--- config.mk ---
export PLATFORM = asap7
export DESIGN_NAME = branch_predict_ctrl
export DESIGN_NICKNAME = d
export VERILOG_FILES = /design/src/rtl/branch_predict_ctrl.sv
export SDC_FILE = /design/constraint.sdc
export NUM_CORES = 1
export LEC_CHECK = 0
export ABC_AREA = 1
export CAP_MARGIN = 15
export CELL_PAD_IN_SITES_DETAIL_PLACEMENT = 0
export CELL_PAD_IN_SITES_GLOBAL_PLACEMENT = 1
export CORE_ASPECT_RATIO = 1.25
export CORE_MARGIN = 1.5
export CORE_UTILIZATION = 53
export CORNER = WC
export CTS_BUF_LIST = BUFx2_ASAP7_75t_R BUFx4_ASAP7_75t_R BUFx8_ASAP7_75t_R
export DETAILED_ROUTE_END_ITERATION = 10
export DONT_BUFFER_PORTS = 1
export GPL_TIMING_DRIVEN = 1
export PLACE_DENSITY_LB_ADDON = 0.1
export SLEW_MARGIN = 10
export SYNTH_ARGS = -nofsm -noshare
export SYNTH_HDL_FRONTEND = slang
export SYNTH_SLANG_ARGS = --single-unit
--- constraint.sdc ---
# times in ps, capacitances in fF
create_clock -name clk -period 830 [get_ports clk]
set_input_delay 41.5 -clock clk [delete_from_list [all_inputs] [get_ports clk]]
set_output_delay 41.5 -clock clk [all_outputs]
set_load 2 [all_outputs]
--- src/rtl/branch_predict_ctrl.sv ---
// Branch prediction controller: 2-bit saturating-counter BHT indexed by PC,
// EX-stage tracking of the predicted branch, mispredict redirect/flush and a
// saturating mispredict counter.
module branch_predict_ctrl #(
  parameter int         BHT_ENTRIES = 16,
  parameter logic [1:0] CNT_INIT    = 2'b01
) (
  input  logic        clk,
  input  logic        rst_n,
  input  logic [31:0] pc_id,
  input  logic        is_branch_id,
  input  logic        stall,
  input  logic        resolved_ex,
  input  logic        taken_ex,
  output logic        predict_taken,
  output logic        branch_mux,
  output logic        flush_if_id,
  output logic        flush_id_ex,
  output logic [15:0] mispredict_cnt
);

  localparam int IB = $clog2(BHT_ENTRIES);

  logic [1:0]    r_bht [BHT_ENTRIES];
  logic          r_ex_valid;
  logic          r_ex_pred;
  logic [IB-1:0] r_ex_idx;
  logic [15:0]   r_mispredict_cnt;

  logic [IB-1:0] w_idx;
  logic [1:0]    w_bht_rd;
  logic          w_resolve;
  logic          w_mispredict;
  logic [1:0]    w_bht_upd;
  logic          w_unused_pc;

  assign w_idx        = pc_id[IB+1:2];
  assign w_unused_pc  = ^{pc_id[31:IB+2], pc_id[1:0]};
  assign w_bht_rd     = r_bht[w_idx];
  assign w_resolve    = resolved_ex & r_ex_valid;
  assign w_mispredict = w_resolve & (r_ex_pred != taken_ex);

  // Lookup reads the pre-update counter; a redirect in EX kills the ID prediction.
  assign predict_taken  = is_branch_id & w_bht_rd[1] & ~w_mispredict;
  assign branch_mux     = w_mispredict;
  assign flush_if_id    = w_mispredict;
  assign flush_id_ex    = w_mispredict;
  assign mispredict_cnt = r_mispredict_cnt;

  // Saturating next value for the counter of the resolving branch.
  always_comb begin
    w_bht_upd = r_bht[r_ex_idx];
    if (taken_ex) begin
      if (r_bht[r_ex_idx] != 2'b11) w_bht_upd = r_bht[r_ex_idx] + 2'd1;
    end else begin
      if (r_bht[r_ex_idx] != 2'b00) w_bht_upd = r_bht[r_ex_idx] - 2'd1;
    end
  end

  // BHT storage: reset to CNT_INIT, one update per resolved tracked branch.
  always_ff @(posedge clk) begin
    if (!rst_n) begin
      for (int i = 0; i < BHT_ENTRIES; i++) r_bht[i] <= CNT_INIT;
    end else if (w_resolve) begin
      r_bht[r_ex_idx] <= w_bht_upd;
    end
  end

  // EX tracking register: flush beats stall; a branch resolved while stalled is
  // retired so a held resolve cannot update the table a second time.
  always_ff @(posedge clk) begin
    if (!rst_n) begin
      r_ex_valid <= 1'b0;
      r_ex_pred  <= 1'b0;
      r_ex_idx   <= '0;
    end else if (w_mispredict) begin
      r_ex_valid <= 1'b0;
    end else if (!stall) begin
      r_ex_valid <= is_branch_id;
      r_ex_pred  <= predict_taken;
      r_ex_idx   <= w_idx;
    end else if (w_resolve) begin
      r_ex_valid <= 1'b0;
    end
  end

  // Saturating mispredict counter.
  always_ff @(posedge clk) begin
    if (!rst_n) begin
      r_mispredict_cnt <= 16'h0000;
    end else if (w_mispredict && (r_mispredict_cnt != 16'hFFFF)) begin
      r_mispredict_cnt <= r_mispredict_cnt + 16'd1;
    end
  end

endmodule

; Yosys cells after proc, flatten, opt, wreduce, memory -nomap -nowiden
; Memories as Yosys holds them, arrays and structs flattened. A register that Yosys moved wholly into a read port is not among the register bits.
; Cells that the tools add are included.
[word_totals]
register_bits = 22
output_inout_bits = 20
mem_bits_rw = 32
word_cells = 38
n_memories = 1
in_bits = 38
[classes]
n_mux = 14
eq_ne = 4
n_addsub = 3
bitwise = 7
n_reduce_logical = 5
[memory_table]
columns = memory, words, width, read_ports, rd_clocked_by_memory_dff, write_ports, line_no
row1 = r_bht, 16, 2, 2, 1, 16, 24  ; logic [1:0] r_bht [BHT_ENTRIES];
[op_table]
columns = operator, n
row1 = "adder 16 x 1 -> 16 bit, second input constant", 1
row2 = "inequality test 16 bit, second input constant", 1
row3 = two-way mux 4 bit, 3
row4 = two-way mux 2 bit, 4
row5 = two-way mux 1 bit, 7
row6 = bitwise AND 1 bit, 4
row7 = OR reduction 2 bit, 2
row8 = inverter 1 bit, 3
row9 = "adder 2 x 1 -> 2 bit, second input constant", 1
row10 = "inequality test 2 x 1 -> 1 bit, second input constant", 1
row11 = "inequality test 2 bit, second input constant", 1
row12 = AND reduction 2 bit, 1
row13 = nonzero test 2 bit, 1
row14 = "subtractor 2 x 1 -> 2 bit, second input constant", 1
row15 = logical AND 1 bit, 1
row16 = inequality test 1 bit, 1

; Logic depth before layout (Yosys ltp)
; Gate-level depths: netlist (run 1).
[depth]
ltp_word = 6
ltp_mapped = 10
ltp_nobuf = 8

; Worst setup path before layout (run 1)
; Ideal clock, no wire load.
[synth_timing]
path_kind = register -> register
start = reg (tool-made name)
end = mem r_bht[10][1]
t_required_ps = 800.0
setup_ps = 30.0
path_buffers = 3
period_less_slack_ps = 423.2
arrival_time_ps = 393.2
setup_slack_ps = 406.8
path_stages_with_launch = 11
path_cell_list = DFFHQNx1 BUFx12f BUFx12f NAND2x1 AOI21x1 AOI21x1 NAND2x1 NAND2x1 OAI21x1 BUFx6f OAI21x1
[synth_lines]
columns = item, line_no
row1 = "end, declared", 24

==> results of run 1 <==
-- worst paths after layout --
kind,startpoint,endpoint,slack (ps),cells after the start
setup reg to reg,register,r_bht[0][0]$_SDFFCE_PN1P_,244,9
hold reg to reg,mispredict_cnt[1]$_SDFFE_PN0P_,mispredict_cnt[1]$_SDFFE_PN0P_,86,1
setup / recovery,register,r_bht[0][0]$_SDFFCE_PN1P_,244,9
hold / removal,rst_n,mispredict_cnt[15]$_SDFFE_PN0P_,13,2
-- through the flow --
| step | setup slack (ps) | power (mW) | instances | hold slack [ps] | cell area (sq um) |
|---|---|---|---|---|---|
| global placement | 260.4 | 0.08968 | 468 | 47.52 | 49.76 |
| floorplan | 406.8 | 0.09024 | 400 | 47.30 | 49.05 |
| detailed placement | 257.3 | 0.08981 | 468 | 48.33 | 49.76 |
| global route | 227.5 | 0.1319 | 501 | 7.072 | 52.25 |
| finish | 243.6 | 0.1279 | 501 | 13.09 | 52.25 |
| CTS | 247.5 | 0.1281 | 498 | 2.537 | 52.04 |
-- area by class of cell --
| cell class | instances | area, sq um | share of cell area [%] |
|---|---|---|---|
| timing repair buffer | 23 | 1.677 | 3.209 |
| clock inverter | 5 | 0.3499 | 0.6696 |
| sequential | 58 | 16.93 | 32.39 |
| inverter | 54 | 2.479 | 4.743 |
| clock buffer | 11 | 0.9040 | 1.730 |
| multi-input combinational | 272 | 27.64 | 52.90 |
| tap | 78 | 2.274 | 4.353 |
-- flip-flops by register name (all words and copies together), names as in the netlist, named ones only --
| name | cells |
|---|---|
| r_bht | 32 |
| mispredict_cnt | 16 |
| r_ex_idx | 4 |
| r_ex_pred | 1 |
| r_ex_valid | 1 |
-- metal layers --
layer / vias to the layer above / part of all wire (%)
M7: - / 0
M6: 0 / 0
M4: 25 / 9.6
M1: 1356 / -
M2: 1846 / 37
M5: 0 / 2.3
M3: 165 / 51
-- logic make-up after synthesis --
| logic type | count (synthesis) | synth area share (%) |
|---|---|---|
| AOI/OAI and AO/OA | 127 | 28.83 |
| buffers and inverters | 70 | 9.156 |
| xor gates and xnor gates | 4 | 1.308 |
| DFF | 58 | 34.48 |
| and+or+nand+nor | 141 | 26.22 |
-- power breakdown --
part | switching (mW) | internal, mW | leakage (nW)
Combinational | 0.0133 | 0.00705 | 454
Sequential | 0.00200 | 0.0660 | 163
Clock | 0.0246 | 0.0144 | 17.7
Total | 0.0399 | 0.0874 | 635
-- layout by cell type (no fill, tap or decap), types with 2 or more instances in the layout --
master / instances
AO21x1: 20
XOR2x2: 3
DFFHQNx1: 57
INVx3: 2
OA21x2: 16
INVx1: 48
INVx2: 7
OR3x1: 16
BUFx2: 33
AOI211x1: 2
AND3x1: 36
NAND3x1: 3
NOR2x1: 30
AND2x2: 28
NOR2x2: 2
AOI21x1: 55
INVx4: 2
NAND2x2: 2
NAND2x1: 22
OAI21x1: 33
==> qor.yml, run 1 <==
status: "finished, final reports clean"
synthTopCellsByArea: "DFFHQNx1 (34%), AOI21x1 (13%), OAI21x1 (7.8%), AND3x1 (6.4%), NOR2x1 (5.4%)"
cts_setup_buffers: 0
critPathKind: "register to register"
fin_crit_sh_pct: 70.65
hp-class: "input pin to register"
grt_pass1_wl_um: 1554
period_needed_ps: 586.4
clockBufferDepth: 2
die_w_um: 11.60
synth.ff_latch_count: 58
cp-end-kind: "register"
syn_inst: 400
fmax_mhz: 1705
gp_congestion: 0.5608
die_y_um: 13.76
insertion_delay_ps: 94
worst_setup_path_start_kind: "register"
gr-total-overflow: 0
peakVddDrop_v: 0.0008751
grt_pass1_vias: 3190
synthMostInstantiatedCell: "DFFHQNx1"
hold_buffers: 14
cts_tree: "built"
synth_top_area_share_pct: 34.48
core_sq_um: 90.41
syn_to_final_growth_pct: 6.540
syn_area_per_cell_sq_um: 0.1226
wl_m4_um: 93
antenna_cells: 0
dr_wl_m3_um: 498
maxCapViolations: 0
num_rows: 39
cts_buffers: 9
grtUsagem2_pct: 16.08
crit_path_top_delay_cell: "DFFHQNx2"
cpPeakStageDelay_ps: 164
nets: 456
syn_area_sq_um: 49.05
yosysWarnings: 1
worstMarginPinSlew_ps: 201.7
synth.distinct_cells: 27
path_delay_family: "compound AO/OA/AOI/OAI gates"
cts.sinks: 58
grt_use_m3_pct: 15.92
die_area_sq_um: 159.6
crit_path_cell_trace: "INVx4 -> AOI21x1 -> AOI21x1 -> OAI21x1 -> NAND2x1 -> AOI21x1 -> AOI21x1 -> BUFx2 -> AOI21x1"
htreeDepth: 3
grt_max_degree: 30
worstPathArrival_ps: 675
root_buffer: "BUFx2"
initial_core_util_pct: 54.25
hold_violations: 0
post-route-util_pct: 57.80
cp_max_fo: 16
place_hpwl_um: 707.2
wl_per_cell_um: 1.932
rsz0062_at_grt: "no"
clkSlewWorstSetupHoldPaths_ps: 46
nFillCells: 527
async_flop_share_pct: 0
ios: 58
cp.required_ps: 918
portBuffers: 0
cp_common_cell: "AOI21x1"
busiest_layer: "M2"
firstDrtPassIters: 2
synth_top_flop_cell: "DFFHQNx1"
routed_wirelength_um: 968
path_buf_inv: 2
m4_usage_pct: 2.738
drtIter0Drc: 79
finalSetupTns_ps: 0
yosysSeqAreaShare_pct: 34.48
route.detailed.drc: 0
finClkSkew_ps: 8.870
vias: 3392
relSlewSlack_pct: 36.97
synthTopCellsByCount: "DFFHQNx1 (58), AOI21x1 (55), INVx1 (48), AND3x1 (36), OAI21x1 (33)"
setup_violations: 0
viasPerCell: 6.770
leakagePower_nw: 634.7
post_cts_resized: 0
wl_m2_um: 354
grt_usage_pct: 7.651
synth_largest_area_cell: "DFFHQNx1"
ant_nets: 0
p_per_area_nw_per_um2: 2448
drive_above_1_share_pct: 23.40
slew_viol_final: 0
syn_nets: 438
(Power assumes the default switching activity.)
==> run 2, diff against run 1 <==
--- a/config.mk
+++ b/config.mk
@@ -11,7 +11,7 @@
 export CELL_PAD_IN_SITES_GLOBAL_PLACEMENT = 1
 export CORE_ASPECT_RATIO = 1.25
 export CORE_MARGIN = 1.5
-export CORE_UTILIZATION = 53
+export CORE_UTILIZATION = 46
 export CORNER = WC
 export CTS_BUF_LIST = BUFx2_ASAP7_75t_R BUFx4_ASAP7_75t_R BUFx8_ASAP7_75t_R
 export DETAILED_ROUTE_END_ITERATION = 10
==> constraint.sdc (replaced) <==
# times in ps, capacitances in fF
create_clock -name clk -period 480 [get_ports clk]
set_input_delay 24 -clock clk [delete_from_list [all_inputs] [get_ports clk]]
set_output_delay 24 -clock clk [all_outputs]
set_load 2 [all_outputs]
==> qor.yml, run 2 (same netlist as run 1, synthesis figures left out) <==
initial_core_util_pct: 47.11  # -7.1 points
cp.required_ps: 547  # -371 ps
core_sq_um: 104.1  # +15%
die_y_um: 14.54  # +5.7%
cts.sinks: 58  # unchanged
die_w_um: 12.24  # +5.4%
cpPeakStageDelay_ps: 121  # -43 ps
place_hpwl_um: 743.6  # +5.1%
maxCapViolations: 0  # unchanged
multiInputGateArea_sq_um: 27.64  # unchanged
cts_buffers: 9  # unchanged
viasPerCell: 6.533  # -3.5%
p_per_area_nw_per_um2: 4457  # +82%
nFillCells: 615  # +17%
top_register: "r_bht"
cts_setup_buffers: 0  # unchanged
ios: 58  # unchanged
clock_power_share_pct: 34.7  # +4.2 points
antenna_cells: 0  # unchanged
die_area_sq_um: 177.9  # +11%
grt_pass1_wl_um: 1612  # +3.7%
num_rows: 42  # +7.7%
clockBufferDepth: 2  # unchanged
p_sw_mw: 0.06743  # +69%
rsz0062_at_grt: "no"
critPathKind: "register to register"
root_buffer: "BUFx4"
drtIter0Drc: 51  # -35%
hold_violations: 0  # unchanged
routed_wirelength_um: 1022  # +5.6%
insertion_delay_ps: 88  # -6 ps
swShare_pct: 28.09  # -3.1 points
peakVddDrop_v: 0.001734  # +98%
vias: 3384  # -0.24%
wl_per_cell_um: 1.973  # +2.1%
crit_path_cell_trace: "BUFx6f -> NAND2x1 -> AOI21x1 -> AOI21x1 -> NAND2x2 -> NAND3x1 -> OAI21x1 -> BUFx2 -> OAI21x1"
fmax_mhz: 2224  # +30%
grt_pass1_vias: 3265  # +2.4%
worst_setup_path_start_kind: "register"
hp-class: "input pin to register"
grt_max_degree: 30  # unchanged
combPwrFrac_pct: 16.5  # +0.3 points
p_total_mw: 0.2401  # +88%
worstMarginPinSlew_ps: 199.7  # -1.955 ps
cts_tree: "built"
ant_nets: 0  # unchanged
route.detailed.drc: 0  # unchanged
seq_power_share_pct: 48.8  # -4.5 points
leakagePower_nw: 671.7  # +5.8%
gp_congestion: 0.5517  # -1.6%
largest_register_ffs: 32  # unchanged
grt_usage_pct: 7.221  # -0.43 points
gr-total-overflow: 0  # unchanged
period_needed_ps: 449.6  # -136.8 ps
path_buf_inv: 2  # unchanged
cp-end-kind: "register"
regArea_sq_um: 16.93  # unchanged
crit_path_top_delay_cell: "DFFHQNx2"
setup_violations: 0  # unchanged
worstPathArrival_ps: 517  # -158 ps
htreeDepth: 3  # unchanged
cp_max_fo: 14  # -2
intPower_mw: 0.1719  # +97%
fin_crit_sh_pct: 93.66  # +23 points
finalSetupTns_ps: 0  # unchanged
clkSlewWorstSetupHoldPaths_ps: 29  # -17 ps
path_delay_family: "flip-flops"
portBuffers: 0  # unchanged
slew_viol_final: 0  # unchanged
syn_to_final_growth_pct: 9.810
final_cell_mix: "DFFHQNx1 (57), AOI21x1 (55), INVx1 (48)"
layout_commonest_cell: "DFFHQNx1"
relSlewSlack_pct: 37.58  # +0.61 points
drive_above_1_share_pct: 25.35  # +1.9 points
nets: 467  # +2.4%
status: "finished, final reports clean"
finClkSkew_ps: 5.547  # -3.323 ps
firstDrtPassIters: 2  # unchanged
run 2: area by class of cell:
type	count	area share, %
Clock buffer	14	2.761
Clock inverter	2	0.2436
Inverter	54	4.602
Multi-Input combinational cell	272	51.33
Sequential cell	58	31.43
Tap cell	84	4.548
Timing Repair Buffer	34	5.089
run 2: path summary, 6_finish.rpt:
check,endpoint,from,slack [ps],cells after the start
worst min register to register,mispredict_cnt[1]$_SDFFE_PN0P_,mispredict_cnt[1]$_SDFFE_PN0P_,86,1
worst max register to register,r_bht[3][1]$_SDFFCE_PN0P_,register,30,9
worst max-delay path,r_bht[3][1]$_SDFFCE_PN0P_,register,30,9
worst min-delay path,mispredict_cnt[6]$_SDFFE_PN0P_,rst_n,17,2
run 2: power by group through the flow:
stage | logic (mW) | registers (mW) | clock network, mW
2_1_floorplan | 0.0347 | 0.121 | 0
6_report | 0.0397 | 0.117 | 0.0833
3_3_place_gp | 0.0362 | 0.121 | 0
3_5_place_dp | 0.0363 | 0.121 | 0
4_1_cts | 0.0398 | 0.117 | 0.0848
5_1_grt | 0.0416 | 0.117 | 0.0888
run 2: stage by stage:
step	hold slack [ps]	utilization, %	instance area (sq um)	setup slack (ps)	std cells
2_1_floorplan	29.80	-	49.05	56.79	400
3_3_place_gp	28.56	48.99	51.00	30.66	485
3_5_place_dp	28.91	48.99	51.00	30.52	485
4_1_cts	15.15	51.74	53.86	28.90	518
5_1_grt	14.40	51.74	53.86	10.43	518
6_report	17.46	51.74	53.86	30.42	518
run 2: layer usage:
layer / vias up / wire length [um] / GRT usage [%]
M6: 0 / 0 / 0
M7: - / 0 / 0
M1: 1378 / - / -
M3: 113 / 526 / 15.28
M4: 20 / 86 / 2.953
M2: 1873 / 393 / 14.79
M5: 0 / 16 / 1.875
run 2: what timing repair did:
action / CTS / global route
resized for setup: 0 / 0
endpoints found under the hold margin: 36 / 0
hold buffers: 17 / 0
run 2: worst reg2reg max path, delay by kind of cell (launching register included):
kind                   cells  stage delay, ps
AO/OA/AOI/OAI              4             114
buffers and inverters      2             109
flip-flops                 1             121
AND/OR/NAND/NOR            3              87
==> run 3, diff against run 2 <==
--- a/config.mk
+++ b/config.mk
@@ -17,7 +17,7 @@
 export DETAILED_ROUTE_END_ITERATION = 10
 export DONT_BUFFER_PORTS = 1
 export GPL_TIMING_DRIVEN = 1
-export PLACE_DENSITY_LB_ADDON = 0.1
+export PLACE_DENSITY = 0.9
 export SLEW_MARGIN = 10
 export SYNTH_ARGS = -nofsm -noshare
 export SYNTH_HDL_FRONTEND = slang
==> qor.yml, run 3 (same netlist as run 1, synthesis figures left out) <==
htreeDepth: 3  # unchanged
cts.sinks: 58  # unchanged
setup_violations: 0  # unchanged
worst_setup_path_start_kind: "register"
p_total_mw: 0.2347  # -2.2%
num_rows: 42  # unchanged
post-route-util_pct: 51.13  # -0.60 points
relSlewSlack_pct: 17.99  # -20 points
ant_nets: 0  # unchanged
die_y_um: 14.54  # unchanged
cp-end-kind: "register"
route.detailed.drc: 0  # unchanged
firstDrtPassIters: 3  # +1
die_area_sq_um: 177.9  # unchanged
period_needed_ps: 438.1  # -11.51 ps
fin_crit_sh_pct: 91.26  # -2.4 points
grt_usage_pct: 6.867  # -0.35 points
viasPerCell: 6.638  # +1.6%
slew_viol_final: 0  # unchanged
die_w_um: 12.24  # unchanged
worstMarginPinSlew_ps: 262.4  # +62.71 ps
gp_congestion: 0.5975  # +8.3%
core_sq_um: 104.1  # unchanged
finalSetupTns_ps: 0  # unchanged
hold_violations: 0  # unchanged
largest_register_ffs: 32  # unchanged
initial_core_util_pct: 47.11  # unchanged
critPathKind: "register to register"
wl_per_cell_um: 1.896  # -3.9%
cts_setup_buffers: 0  # unchanged
rsz0062_at_grt: "no"
insertion_delay_ps: 90  # about the same
clockBufferDepth: 2  # unchanged
grt_max_degree: 30  # unchanged
gr-total-overflow: 0  # unchanged
crit_path_top_delay_cell: "DFFHQNx2"
placedCellCount: 478  # -1.4%
grt_pass1_vias: 3350  # +2.6%
portBuffers: 0  # unchanged
cpPeakStageDelay_ps: 114  # -7 ps
finClkSkew_ps: 6.064  # +0.5170 ps
hold_buffers: 17  # unchanged
routed_wirelength_um: 969  # -5.2%
post_cts_resized: 0  # unchanged
cp_max_fo: 16  # +2
leakagePower_nw: 656.5  # -2.3%
top_register: "r_bht"
drive_above_1_share_pct: 24.12  # -1.2 points
fmax_mhz: 2283  # +2.6%
nets: 460  # -1.5%
worstPathArrival_ps: 505  # -12 ps
hp-class: "input pin to register"
cp.required_ps: 547  # about the same
layout_commonest_cell: "DFFHQNx1"
status: "finished, final reports clean"
clkSlewWorstSetupHoldPaths_ps: 31  # +2 ps
ios: 58  # unchanged
peakVddDrop_v: 0.001582  # -8.8%
maxCapViolations: 0  # unchanged
path_buf_inv: 2  # unchanged
cts_tree: "built"
antenna_cells: 0  # unchanged
fin_cells: 511  # -1.4%
path_delay_family: "compound AO/OA/AOI/OAI gates"
grt_pass1_wl_um: 1565  # -2.9%
place_hpwl_um: 715.1  # -3.8%
final_cell_mix: "DFFHQNx1 (57), AOI21x1 (55), INVx1 (48)"
cp_common_cell: "NAND2x1"
vias: 3392  # +0.24%
crit_path_cell_trace: "BUFx3 -> AO21x1 -> AO21x1 -> NAND2x1 -> NAND2x1 -> NAND2x1 -> OAI21x1 -> BUFx6f -> OAI21x1"
p_per_area_nw_per_um2: 4410  # -1.1%
cts_buffers: 9  # unchanged
syn_to_final_growth_pct: 8.532
root_buffer: "BUFx4"
drtIter0Drc: 44  # -14%
## run 3: cell types whose count changed in the layout (fill, tap and decap cells not counted)
cell,before,now
BUFx2,31,23
BUFx3,3,2
BUFx8,2,1
INVx2,6,7
INVx3,1,2
INVx4,1,2
## run 3: through the flow
step	setup slack (ps)	hold slack, ps	instance area, sq um
5_1_grt	28.22	14.29	53.23
3_5_place_dp	47.31	29.06	50.48
6_report	41.93	17.12	53.23
2_1_floorplan	56.79	29.80	49.05
4_1_cts	41.63	14.40	53.23
3_3_place_gp	51.27	29.30	50.48
## run 3: path summary, 6_finish.rpt
path	endpoint	slack, ps	cells past startpoint	startpoint
max	r_bht[7][1]$_SDFFCE_PN0P_	42	9	register
min	mispredict_cnt[9]$_SDFFE_PN0P_	17	3	rst_n
max reg2reg	r_bht[7][1]$_SDFFCE_PN0P_	42	9	register
min reg2reg	mispredict_cnt[1]$_SDFFE_PN0P_	85	1	mispredict_cnt[1]$_SDFFE_PN0P_
## run 3: layout make-up
class	count	area, sq um
Inverter	54	2.479
Timing Repair Buffer	27	2.216
Fill cell	578	50.87
Multi-Input combinational cell	272	27.64
Clock inverter	5	0.3499
Sequential cell	58	16.93
Clock buffer	11	1.166
Tap cell	84	2.449
## run 3: power by group
group	internal, mW	total, mW	leakage [nW]	switching (mW)
Sequential	0.115	0.117	163	0.00224
Combinational	0.0138	0.0388	470	0.0245
Clock	0.0363	0.0788	24.0	0.0425
Total	0.165	0.235	657	0.0692
## run 3: tightest hold or removal path, cell delays in order
cell	delay (ps)
BUFx2	66
OAI21x1	24
AOI21x1	14
## run 3: metal layers
metal / share of wire (%) / wire [um] / GRT usage (%) / vias up
M1: - / - / - / 1364
M2: 36 / 353 / 14.40 / 1843
M3: 50 / 489 / 14.20 / 164
M4: 11 / 104 / 2.438 / 21
M5: 2.3 / 22 / 2.241 / 0
M6: 0 / 0 / 0 / 0
M7: 0 / 0 / 0 / -
